`src/rtl/register_file_pkg.sv`:
```
// Shared types and default sizing for the register file and its read ports.
// The state enum covers normal operation and the sweep-clear sequence.
package register_file_pkg;

  localparam int RF_WIDTH_DEFAULT = 16;
  localparam int RF_DEPTH_DEFAULT = 8;

  typedef enum logic {
    IDLE  = 1'b0,
    CLEAR = 1'b1
  } rf_state_e;

endpackage

```
`src/rtl/rf_read_port.sv`:
```
// One registered read port: range and zero-register checks, optional write bypass,
// and the output register.
module rf_read_port
  import register_file_pkg::*;
#(
  parameter int WIDTH    = RF_WIDTH_DEFAULT,
  parameter int DEPTH    = RF_DEPTH_DEFAULT,
  parameter int AW       = $clog2(DEPTH),
  parameter int ZERO_REG = 1,
  parameter int BYPASS   = 1
) (
  input  logic                        clock,
  input  logic                        reset,
  input  logic [AW-1:0]               read_addr,
  input  logic [DEPTH-1:0][WIDTH-1:0] regs,
  input  logic                        write_commit,
  input  logic [AW-1:0]               write_addr,
  input  logic [WIDTH-1:0]            write_word,
  output logic [WIDTH-1:0]            readword
);

  localparam logic [AW:0] DEPTH_W = (AW+1)'(DEPTH);

  logic             in_range_s;
  logic             zero_hit_s;
  logic [WIDTH-1:0] read_data_s;

  // Select the next read value; out-of-range and the hard-wired zero register read 0
  always_comb begin
    read_data_s = {WIDTH{1'b0}};
    in_range_s  = ({1'b0, read_addr} < DEPTH_W);
    zero_hit_s  = (ZERO_REG != 0) && (read_addr == {AW{1'b0}});
    if (!in_range_s || zero_hit_s) begin
      read_data_s = {WIDTH{1'b0}};
    end else if ((BYPASS != 0) && write_commit && (write_addr == read_addr)) begin
      read_data_s = write_word;
    end else begin
      read_data_s = regs[read_addr];
    end
  end

  // Output register giving one cycle of read latency
  always_ff @(posedge clock or negedge reset) begin
    if (!reset) begin
      readword <= {WIDTH{1'b0}};
    end else begin
      readword <= read_data_s;
    end
  end

endmodule

```
`src/rtl/register_file.sv`:
```
// Two-read, one-write register file with a one-register-per-cycle sweep clear.
// Storage, write qualification, the IDLE/CLEAR FSM and the sweep counter live here.
module register_file
  import register_file_pkg::*;
#(
  parameter int WIDTH    = RF_WIDTH_DEFAULT,
  parameter int DEPTH    = RF_DEPTH_DEFAULT,
  parameter int ZERO_REG = 1,
  parameter int BYPASS   = 1,
  localparam int AW      = $clog2(DEPTH)
) (
  input  logic             clock,
  input  logic             reset,
  input  logic             enable,
  input  logic [AW-1:0]    write_addr,
  input  logic [WIDTH-1:0] write_word,
  input  logic [AW-1:0]    read_addr_a,
  input  logic [AW-1:0]    read_addr_b,
  output logic [WIDTH-1:0] readword_a,
  output logic [WIDTH-1:0] readword_b,
  input  logic             clear_req,
  output logic             busy
);

  localparam logic [AW:0]   DEPTH_W  = (AW+1)'(DEPTH);
  localparam logic [AW-1:0] LAST_IDX = AW'(DEPTH - 1);

  rf_state_e                  state_r;
  logic [AW-1:0]              sweep_r;
  logic [DEPTH-1:0][WIDTH-1:0] regs_r;
  logic                       write_commit_s;

  // A write lands only in IDLE, loses to a same-cycle clear, and skips illegal targets
  always_comb begin
    write_commit_s = 1'b0;
    if ((state_r == IDLE) && enable && !clear_req && ({1'b0, write_addr} < DEPTH_W)) begin
      if ((ZERO_REG != 0) && (write_addr == {AW{1'b0}})) begin
        write_commit_s = 1'b0;
      end else begin
        write_commit_s = 1'b1;
      end
    end else begin
      write_commit_s = 1'b0;
    end
  end

  // FSM, sweep counter and register storage share one block so every register has one driver
  always_ff @(posedge clock or negedge reset) begin
    if (!reset) begin
      state_r <= IDLE;
      sweep_r <= {AW{1'b0}};
      regs_r  <= {(DEPTH*WIDTH){1'b0}};
    end else begin
      case (state_r)
        IDLE: begin
          if (clear_req) begin
            state_r <= CLEAR;
            sweep_r <= {AW{1'b0}};
          end else if (write_commit_s) begin
            regs_r[write_addr] <= write_word;
          end
        end
        CLEAR: begin
          regs_r[sweep_r] <= {WIDTH{1'b0}};
          if (sweep_r == LAST_IDX) begin
            state_r <= IDLE;
            sweep_r <= {AW{1'b0}};
          end else begin
            sweep_r <= sweep_r + AW'(1'b1);
          end
        end
        default: begin
          state_r <= IDLE;
          sweep_r <= {AW{1'b0}};
        end
      endcase
    end
  end

  assign busy = (state_r == CLEAR);

  rf_read_port #(
    .WIDTH(WIDTH), .DEPTH(DEPTH), .AW(AW), .ZERO_REG(ZERO_REG), .BYPASS(BYPASS)
  ) u_port_a (
    .clock(clock), .reset(reset), .read_addr(read_addr_a), .regs(regs_r),
    .write_commit(write_commit_s), .write_addr(write_addr), .write_word(write_word),
    .readword(readword_a)
  );

  rf_read_port #(
    .WIDTH(WIDTH), .DEPTH(DEPTH), .AW(AW), .ZERO_REG(ZERO_REG), .BYPASS(BYPASS)
  ) u_port_b (
    .clock(clock), .reset(reset), .read_addr(read_addr_b), .regs(regs_r),
    .write_commit(write_commit_s), .write_addr(write_addr), .write_word(write_word),
    .readword(readword_b)
  );

endmodule

```
`config.mk`:
```
export PLATFORM = ihp-sg13g2
export DESIGN_NAME = register_file
export DESIGN_NICKNAME = d
export VERILOG_FILES = /design/src/rtl/register_file_pkg.sv /design/src/rtl/rf_read_port.sv /design/src/rtl/register_file.sv
export SDC_FILE = /design/constraint.sdc
export NUM_CORES = 1
export LEC_CHECK = 0
export ABC_AREA = 1
export BUFFER_PORTS_ARGS = -buffer_cell sg13g2_buf_4
export CAP_MARGIN = 0
export CELL_PAD_IN_SITES_DETAIL_PLACEMENT = 1
export CELL_PAD_IN_SITES_GLOBAL_PLACEMENT = 1
export CORE_AREA = 20 20 287 290
export CTS_CLUSTER_DIAMETER = 100
export DETAILED_ROUTE_END_ITERATION = 6
export DIE_AREA = 0 0 307 310
export PLACE_DENSITY = 0.46
export SETUP_SLACK_MARGIN = 0.05
export SYNTH_ARGS = -nofsm -noshare
export SYNTH_HDL_FRONTEND = slang
export SYNTH_HIERARCHICAL = 1
export SYNTH_SLANG_ARGS = --single-unit
```
`constraint.sdc`:
```
create_clock -name clock -period 1.66 [get_ports clock]
set_input_delay 0.498 -clock clock [delete_from_list [all_inputs] [get_ports clock]]
set_output_delay 0.498 -clock clock [all_outputs]
set_load 0.02 [all_outputs]
```
==> flow_metrics.tcl, run 1 <==
set metrics [dict create \
    fin_cells 1527 \
    worst_pin_slew_ns 0.375 \
    cell_internal_pwr_mw 9.17 \
    clockBufferDepth 3 \
    grt_max_degree 17 \
    yosys_most_used_dff "dfrbpq_1" \
    yosys.area.top_type "dfrbpq_1" \
    antenna_cells 0 \
    finalSetupViolCount 0 \
    finClkSkew_ns 0.00820 \
    power.density_mw_per_mm2 555 \
    n_tap_cell 0 \
    core-area_mm2 0.0705 \
    start_util 0.260 \
    dp_slack_ns 0.00228 \
    hpwlAfterDp_um 42000 \
    crit_chain "buf_1, buf_1, buf_1, nor2b_2, nand2_2, nand2_1" \
    arrival_ns 1.56 \
    nets 1554 \
    violations "fanout limit" \
    hold_buffers 0 \
    syn_inst 1309 \
    p_clk_frac 0.360 \
    synth-seq-cells 164 \
    post_cts_resize_count 0 \
    cts.sinks 164 \
    cts_buffers 49 \
    ys_warn_count 5 \
    p_comb_frac 0.146 \
    die_area_mm2 0.0952 \
    fp-row-count 70 \
    fin_util 0.305 \
    startpoint_type "register" \
    metal3RoutedLength_um 24400 \
    vias 8884 \
    p_sw_frac 0.232 \
    synth_top_area_frac 0.438 \
    dr.pass1.iters 6 \
    grt_overflow 0 \
    drt_iter0_drc 305 \
    post-route-min-period_ns 1.30 \
    portBuffers 61 \
    io_pins 62 \
    ys_seq_area_frac 0.438 \
    cp_num_buf_inv 3 \
    cts.clk_slew.worst_paths_ns 0.03 \
    vdd.ir_drop.worst_v 0.0294 \
    hold_class "register to register" \
    grt_pass1_wl_um 76500 \
    syn_to_final_growth_pct 17.3 \
    grt_pass1_vias 9911 \
    rsz0062_at_grt "no" \
    fmaxAchievable_mhz 769 \
    worstPathRequired_ns 1.92 \
    crit_top_cell "buf_1" \
    hold_viol 0 \
    drive_gt1_frac 0.217 \
    wire_per_inst_um 33.4 \
    syn_nets 1338 \
    critPathMaxStageDelay_ns 0.28 \
    post-route-drc-count 0 \
    drv_fanout 1 \
    crit_path_max_fanout 8 \
    worst_slack_ns 0.360 \
    postLayoutCellArea_mm2 0.0215 \
    synth.distinct_cells 27 \
    grt_use_total 0.0716 \
    crit_family "buffers and inverters" \
    criticalPathCategory "register to register" \
    drt-metal2-wl_um 26300 \
    antenna_left 0 \
    tritoncts "done" \
    p_sw_mw 2.77 \
    via_per_inst 5.82 \
    syn_avg_cell_area_um2 14.0 \
    clkLatencyLatePin_ns 0.38 \
    end_kind "register" \
    postCtsSetupBuffers 0 \
    fp.dieW_um 307 \
    wirelength_um 51000 \
    sequentialPowerShare 0.493 \
    dp_cells 1474 \
    synthTopCellsByArea "dfrbpq_1, nand2_1, nand3_1" \
    slowest_stage "buf_1" \
    drv_slew 0 \
    drv_cap 0 \
    p_total_mw 11.9 \
    antenna_found_initial 0 \
    clockRootBuffer "buf_8" \
    wl_metal4_um 283 \
    die_y_um 310 \
    htreeDepth 5 \
    setup_tns_ns 0 \
    netlist_area_mm2 0.0184 \
    fin_hold_ws_ns 0.290 \
    placed_cell_area_mm2 0.0200 \
    p_leak_nw 3060 \
    nFillCells 5146 \
    fin_crit_sh 0.783 \
    globalplace.congestion 0.455 \
    status "complete, but fails checks" \
    maxSlewHeadroom 0.850 \
]
-- power by group through the flow --
stage,clock [mW],combinational [mW],sequential [mW]
after global placement,0,1.79,5.95
final,4.30,1.75,5.89
after CTS,4.36,1.80,5.90
after detailed placement,0,1.79,5.95
after floorplan,0,1.01,5.93
after global routing,4.54,1.98,5.92
-- final cells by class --
cell class                 count  area, µm²  share of cell area
multi-input combinational   1022       8820               0.410
sequential                   164       8030               0.373
timing repair buffer         246       2810               0.131
clock buffer                  49       1500              0.0699
inverter                      42        328              0.0153
clock inverter                 4       21.8             0.00101
-- synth_stat cells (6+ instances only) --
cell type  number
buf_4          12
a21oi_1        19
nand2_2       119
o21ai_1        19
buf_2          18
nor2_1         52
buf_8          12
inv_8           7
nand3b_1       16
buf_1          32
nand3_1       277
nor2b_2        10
nand2_1       401
inv_1          29
nor2b_1        54
nor3_1          9
dfrbpq_1      164
nand2b_1       33
inv_2           6
buf_16          7
-- final timing paths --
kind	cells past startpoint	endpoint	start	slack (ns)
max	6	regs_r[73]$_DFFE_PN0P_	busy$_DFF_PN0_	0.36
min	1	regs_r[10]$_DFFE_PN0P_	regs_r[10]$_DFFE_PN0P_	0.29
max reg2reg	6	regs_r[73]$_DFFE_PN0P_	busy$_DFF_PN0_	0.36
min reg2reg	1	regs_r[10]$_DFFE_PN0P_	regs_r[10]$_DFFE_PN0P_	0.29
max in group asynchronous	4	regs_r[106]$_DFFE_PN0P_	reset	0.79
min in group asynchronous	1	regs_r[79]$_DFFE_PN0P_	reset	0.39
-- logic make-up (layout without fill, tap and decap cells) --
logic type,after synthesis,count (layout),synth area share
and+or+nand+nor,977,977,0.456
DFF,164,164,0.438
buffers and inverters,123,341,0.0817
AOI/OAI and AO/OA,40,40,0.0201
xor gates and xnor gates,5,5,0.00395
-- registers in the layout, summed over array words and instances, names as in the netlist --
name / cells
regs_r: 128
u_port_b/readword: 16
busy: 1
sweep_r: 3
u_port_a/readword: 16
-- cells in the final DEF (no fill, tap or decap), types with 10 or more instances in the layout --
cell	count
nand2_1	401
nand3_1	277
dfrbpq_1	164
nand2_2	119
buf_1	111
buf_4	77
buf_8	58
nor2b_1	54
nor2_1	52
inv_1	33
buf_2	33
nand2b_1	33
a21oi_1	19
o21ai_1	19
buf_16	16
nand3b_1	16
nor2b_2	10
-- worst register-to-register path, stage delays in order (launching register included) --
cell,delay [ns]
dfrbpq_1,0.24
buf_1,0.15
buf_1,0.20
buf_1,0.28
nor2b_2,0.20
nand2_2,0.07
nand2_1,0.06
-- layer usage --
metal   up-vias  GRT usage  part of all wire
Metal5        -          0                 0
Metal3       44      0.124              0.48
Metal1     4783          -                 -
Metal2     4057      0.166              0.52
Metal4        0          0            0.0056
No activity file was read; power rests on OpenSTA's default activity.
==> inputs of run 2 (changes only) <==
- PLACE_DENSITY: 0.46 -> 0.47
- clock period: 1.66 -> 1.1 ns (I/O delays scaled with it)
==> run 2 against run 1 <==
The flow finishes with violations (fanout limit, setup timing). Hold slack got worse by 0.16 ns. Flip-flop and latch count unchanged. Final area rose by 16%. Utilization is 4.8 points higher. Count of clock-buffer cells in the layout did not move. Sequential share of layout area down 4.9 points. Via count is 6.8% higher. Fmax rose by 6.5%. Largest cell class unchanged. Highest routed layer is now Metal5.
==> flow_metrics.tcl, run 2 (same netlist as run 1, synthesis figures left out) <==
set metrics [dict create \
    grt_overflow 0 \
    largest_reg_flops 128 \
    crit_path_max_fanout 8 \
    postLayoutCellArea_mm2 0.0249 \
    vias 9486 \
    fp.dieW_um 307 \
    core-area_mm2 0.0705 \
    drv_cap 0 \
    dp_slack_ns -0.561 \
    portBuffers 61 \
    crit_chain "nor3_2, inv_4, nor2_2, inv_2, nor3_2, buf_8, nand2_2, buf_8, nand2_2, nor2b_1, nor2_1" \
    fin_util 0.353 \
    antenna_left 0 \
    htreeDepth 5 \
    hold_viol 0 \
    r2r_start "busy$_DFF_PN0_" \
    die_area_mm2 0.0952 \
    clockBufferDepth 3 \
    tritoncts "done" \
    hold_buffers 0 \
    criticalPathCategory "register to register" \
    cts_buffers 49 \
    fp-row-count 70 \
    worstPathRequired_ns 1.35 \
    globalplace.congestion 0.455 \
    fmaxAchievable_mhz 819 \
    fin_hold_ws_ns 0.128 \
    crit_family "simple AND/OR/NAND/NOR gates" \
    nets 1682 \
    hp-start "write_word[14]" \
    busiest_layer "Metal2" \
    slowest_stage "dfrbpq_2" \
    status "complete, but fails checks" \
    layout_commonest_cell "nand2_1" \
    worst_slack_ns -0.121 \
    critPathLaunch "busy$_DFF_PN0_" \
    power.density_mw_per_mm2 798 \
    grt_pass1_vias 10400 \
    end_kind "register" \
    drt_iter0_drc 319 \
    grt_use_total 0.0771 \
    grt_pass1_wl_um 81800 \
    cp_num_buf_inv 4 \
    syn_to_final_growth_pct 35.8 \
    arrival_ns 1.47 \
    wirelength_um 55600 \
    worst_pin_slew_ns 0.222 \
    largestRegisters "regs_r: 128 flops, u_port_a/readword: 16 flops, u_port_b/readword: 16 flops" \
    antenna_cells 0 \
    n_tap_cell 0 \
    post-route-drc-count 0 \
    cts.clk_slew.worst_paths_ns 0.03 \
    rrSetupSlack_ns -0.12 \
    grt_max_degree 17 \
    hold_class "primary input to register" \
    critPathMaxStageDelay_ns 0.19 \
    drv_fanout 1 \
    fin_crit_sh 1.11 \
    grt_use_metal4 0 \
    cts.sinks 164 \
    clkLatencyLatePin_ns 0.38 \
    placed_cell_area_mm2 0.0224 \
    start_util 0.260 \
    antenna_found_initial 0 \
    nFillCells 5016 \
    drv_slew 0 \
    finClkSkew_ns 0.00786 \
    maxSlewHeadroom 0.912 \
    dr.pass1.iters 4 \
    violations "fanout limit, setup timing" \
    rsz0062_at_grt "yes" \
    die_y_um 310 \
    wire_per_inst_um 33.6 \
    regMostFlops "regs_r" \
    hpwlAfterDp_um 46100 \
    p_leak_nw 2920 \
    io_pins 62 \
    vdd.ir_drop.worst_v 0.0300 \
    use_metal3 0.132 \
    clockRootBuffer "buf_8" \
    startpoint_type "register" \
    post-route-min-period_ns 1.22 \
    finalSetupViolCount 30 \
    metal2_usage 0.180 \
    drive_gt1_frac 0.317 \
    mostFrequentLayoutCells "nand2_1, nand3_1, dfrbpq_1, buf_8, nand2_2" \
    via_per_inst 5.73 \
]
## run 2: power by group
group | switching, mW | internal [mW] | total [mW]
combinational | 2.17 | 2.27 | 4.45
clock | 2.16 | 4.33 | 6.49
sequential | 0.249 | 8.68 | 8.93
total | 4.59 | 15.3 | 19.9
## run 2: per-layer routing
| metal | wire length [µm] | share of wire |
|---|---|---|
| Metal4 | 380 | 0.0068 |
| Metal3 | 26400 | 0.47 |
| Metal5 | 15 | 0.00027 |
| Metal2 | 28900 | 0.52 |
## run 2: worst reg2reg max path, delay by kind of cell (launching register included)
family,cells,stage delay [ns]
flops,1,0.19
simple gates,7,0.58
buf+inv,4,0.31
## run 2: metrics by stage
| stage | setup TNS, ns | instances | power, mW |
|---|---|---|---|
| after floorplan | -4.14 | 1309 | 10.5 |
| after global placement | -35.68 | 1587 | 12.5 |
| after detailed placement | -39.61 | 1589 | 12.5 |
| after CTS | -3.27 | 1650 | 19.6 |
| after global routing | -7.59 | 1655 | 20.7 |
| final | -2.61 | 1655 | 19.9 |
## run 2: worst paths after layout
kind | cells after the start | endpoint
max | 11 | u_port_b/readword[10]$_DFF_PN0_
min | 3 | regs_r[30]$_DFFE_PN0P_
max reg2reg | 11 | u_port_b/readword[10]$_DFF_PN0_
min reg2reg | 1 | regs_r[5]$_DFFE_PN0P_
max in group asynchronous | 4 | regs_r[0]$_DFFE_PN0P_
min in group asynchronous | 2 | regs_r[113]$_DFFE_PN0P_
## run 2: timing repair
action                     CTS  global route
setup endpoints to repair  166           175
setup buffers                8             5
pin swaps                   11             6
resized for setup           76            46
## run 2: cell type report
| type | count | area [µm²] | area share |
|---|---|---|---|
| clock buffer | 49 | 1500 | 0.0604 |
| multi-input combinational | 1022 | 8940 | 0.359 |
| timing repair buffer | 374 | 6010 | 0.241 |
| clock inverter | 4 | 21.8 | 0.000874 |
| inverter | 42 | 365 | 0.0146 |
| sequential | 164 | 8070 | 0.324 |
==> inputs of run 3 (changes only) <==
- CORE_AREA: 20 20 287 290 -> 20 20 209 400
- DIE_AREA: 0 0 307 310 -> 0 0 229 420
==> run 3 against run 2 <==
The run still ends with fanout limit, setup timing unresolved. Critical path depth rose by 1. Cell count fell by 0.60%. Fmax fell by 0.39%. Clock power rose by 39%. Sequential share of layout area fell by 0.65 points. First-iteration DRC count rose by 18%. Non-clock buffer count fell by 10. Global-route usage rose by 0.34 points.
==> flow_metrics.tcl, run 3 (same netlist as run 1, synthesis figures left out) <==
set metrics [dict create \
    r2r-end "u_port_a/readword[9]$_DFF_PN0_" \
    hpwlAfterDp_um 47000 \
    nets 1672 \
    tritoncts "done" \
    fin_crit_sh 1.11 \
    regMostFlops "regs_r" \
    fmaxAchievable_mhz 816 \
    holdPathStages 3 \
    cts.clk_slew.worst_paths_ns 0.02 \
    htreeDepth 5 \
    fp-row-count 99 \
    power.density_mw_per_mm2 862 \
    maxSlewHeadroom 0.915 \
    grt_use_total 0.0805 \
    drv_slew 0 \
    globalplace.congestion 0.475 \
    clkLatencyLatePin_ns 0.30 \
    io_pins 62 \
    antenna_found_initial 0 \
    startpoint_type "register" \
    status "complete, but fails checks" \
    post-route-min-period_ns 1.23 \
    fin_util 0.359 \
    violations "fanout limit, setup timing" \
    clockBufferDepth 3 \
    cts_buffers 49 \
    die_y_um 420 \
    wire_per_inst_um 34.6 \
    rsz0062_at_grt "yes" \
    antenna_left 0 \
    n_tap_cell 0 \
    core-area_mm2 0.0706 \
    mostFrequentLayoutCells "nand2_1, nand3_1, dfrbpq_1, nand2_2, buf_1" \
    hold_class "primary input to register" \
    setup_tns_ns -5.72 \
    arrival_ns 1.41 \
    clockRootBuffer "buf_16" \
    die_area_mm2 0.0962 \
    rrSetupSlack_ns -0.13 \
    fp.dieW_um 229 \
    start_util 0.260 \
    hold_viol 0 \
    syn_to_final_growth_pct 38.0 \
    grt_max_degree 17 \
    layout_commonest_cell "nand2_1" \
    min_to "regs_r[24]$_DFFE_PN0P_" \
    r2r_start "busy$_DFF_PN0_" \
    hp-start "write_word[8]" \
    criticalPathCategory "register to register" \
    grt_pass1_vias 10500 \
    vdd.ir_drop.worst_v 0.0326 \
    drv_cap 0 \
    finClkSkew_ns 0.00642 \
    grt_overflow 0 \
    post-route-drc-count 0 \
    finalSetupViolCount 137 \
    worst_slack_ns -0.126 \
    drive_gt1_frac 0.294 \
    grt_pass1_wl_um 84200 \
    antenna_cells 0 \
    vias 9616 \
    drv_fanout 1 \
    crit_path_max_fanout 4 \
    largestRegisters "regs_r: 128 flops, u_port_a/readword: 16 flops, u_port_b/readword: 16 flops" \
    drt_iter0_drc 376 \
    cts.sinks 164 \
    dr.pass1.iters 4 \
    wirelength_um 57000 \
    end_kind "register" \
    ff2ff_path_depth 12 \
    p_leak_nw 2900 \
    via_per_inst 5.85 \
    largest_reg_flops 128 \
    fin_hold_ws_ns 0.221 \
    worstPathRequired_ns 1.28 \
    worst_pin_slew_ns 0.214 \
    portBuffers 61 \
]
## run 3: changes by cell type in the layout (fill, tap and decap cells not counted), sizes merged
cell  change
buf      -10
## run 3: per-stage QoR
step | area (µm²) | setup WS [ns] | total power [mW] | std cells
after global placement | 22400 | -0.381 | 12.6 | 1571
after detailed placement | 22400 | -0.398 | 12.6 | 1571
after global routing | 25300 | -0.226 | 22.6 | 1645
after CTS | 25000 | -0.129 | 21.8 | 1635
after floorplan | 18400 | -0.222 | 10.5 | 1309
final | 25300 | -0.126 | 21.8 | 1645
## run 3: timing repair
action,in CTS,in global routing
pin swaps,17,8
endpoints found under the setup margin,158,160
resized for setup,19,39
setup buffers,11,10
hold buffers,0,0
## run 3: area by class of cell
type	instances	area [µm²]
clock buffers	49	2220
clock inverters	4	21.8
fillers	5056	45300
inverters	42	368
multi-input cells	1022	8900
flip-flops and latches	164	8040
repair buffers	364	5770
## run 3: worst max path at each step
stage / cells past startpoint / end / startpoint / slack (ns)
after global routing: 12 / u_port_a/readword[10]$_DFF_PN0_ / busy$_DFF_PN0_ / -0.23
after global placement: 12 / u_port_a/readword[14]$_DFF_PN0_ / enable / -0.38
after floorplan: 12 / u_port_b/readword[10]$_DFF_PN0_ / enable / -0.22
final: 12 / u_port_a/readword[9]$_DFF_PN0_ / busy$_DFF_PN0_ / -0.13
after CTS: 12 / u_port_a/readword[9]$_DFF_PN0_ / busy$_DFF_PN0_ / -0.13
after detailed placement: 13 / u_port_a/readword[9]$_DFF_PN0_ / enable / -0.40
## run 3: critical path, cell delays in order (launching register included)
cell      delay (ns)
dfrbpq_2        0.18
nor3_2          0.11
buf_8           0.10
inv_4           0.02
nor2_2          0.07
buf_2           0.09
nand2_2         0.05
buf_2           0.09
nor2_2          0.11
buf_8           0.12
nand2b_1        0.08
nand2_2         0.05
a21oi_2         0.03
## run 3: power by group
group	switching [mW]	total, mW	internal (mW)
combinational	2.11	3.94	1.83
clock	2.52	8.99	6.46
sequential	0.220	8.90	8.68
total	4.86	21.8	17.0
## run 3: per-layer routing
layer	GRT usage	up-vias	wire [µm]
Metal2	0.214	4467	33900
Metal3	0.115	102	22200
Metal5	0	-	0
Metal4	0.00237	0	917
Metal1	-	5047	-
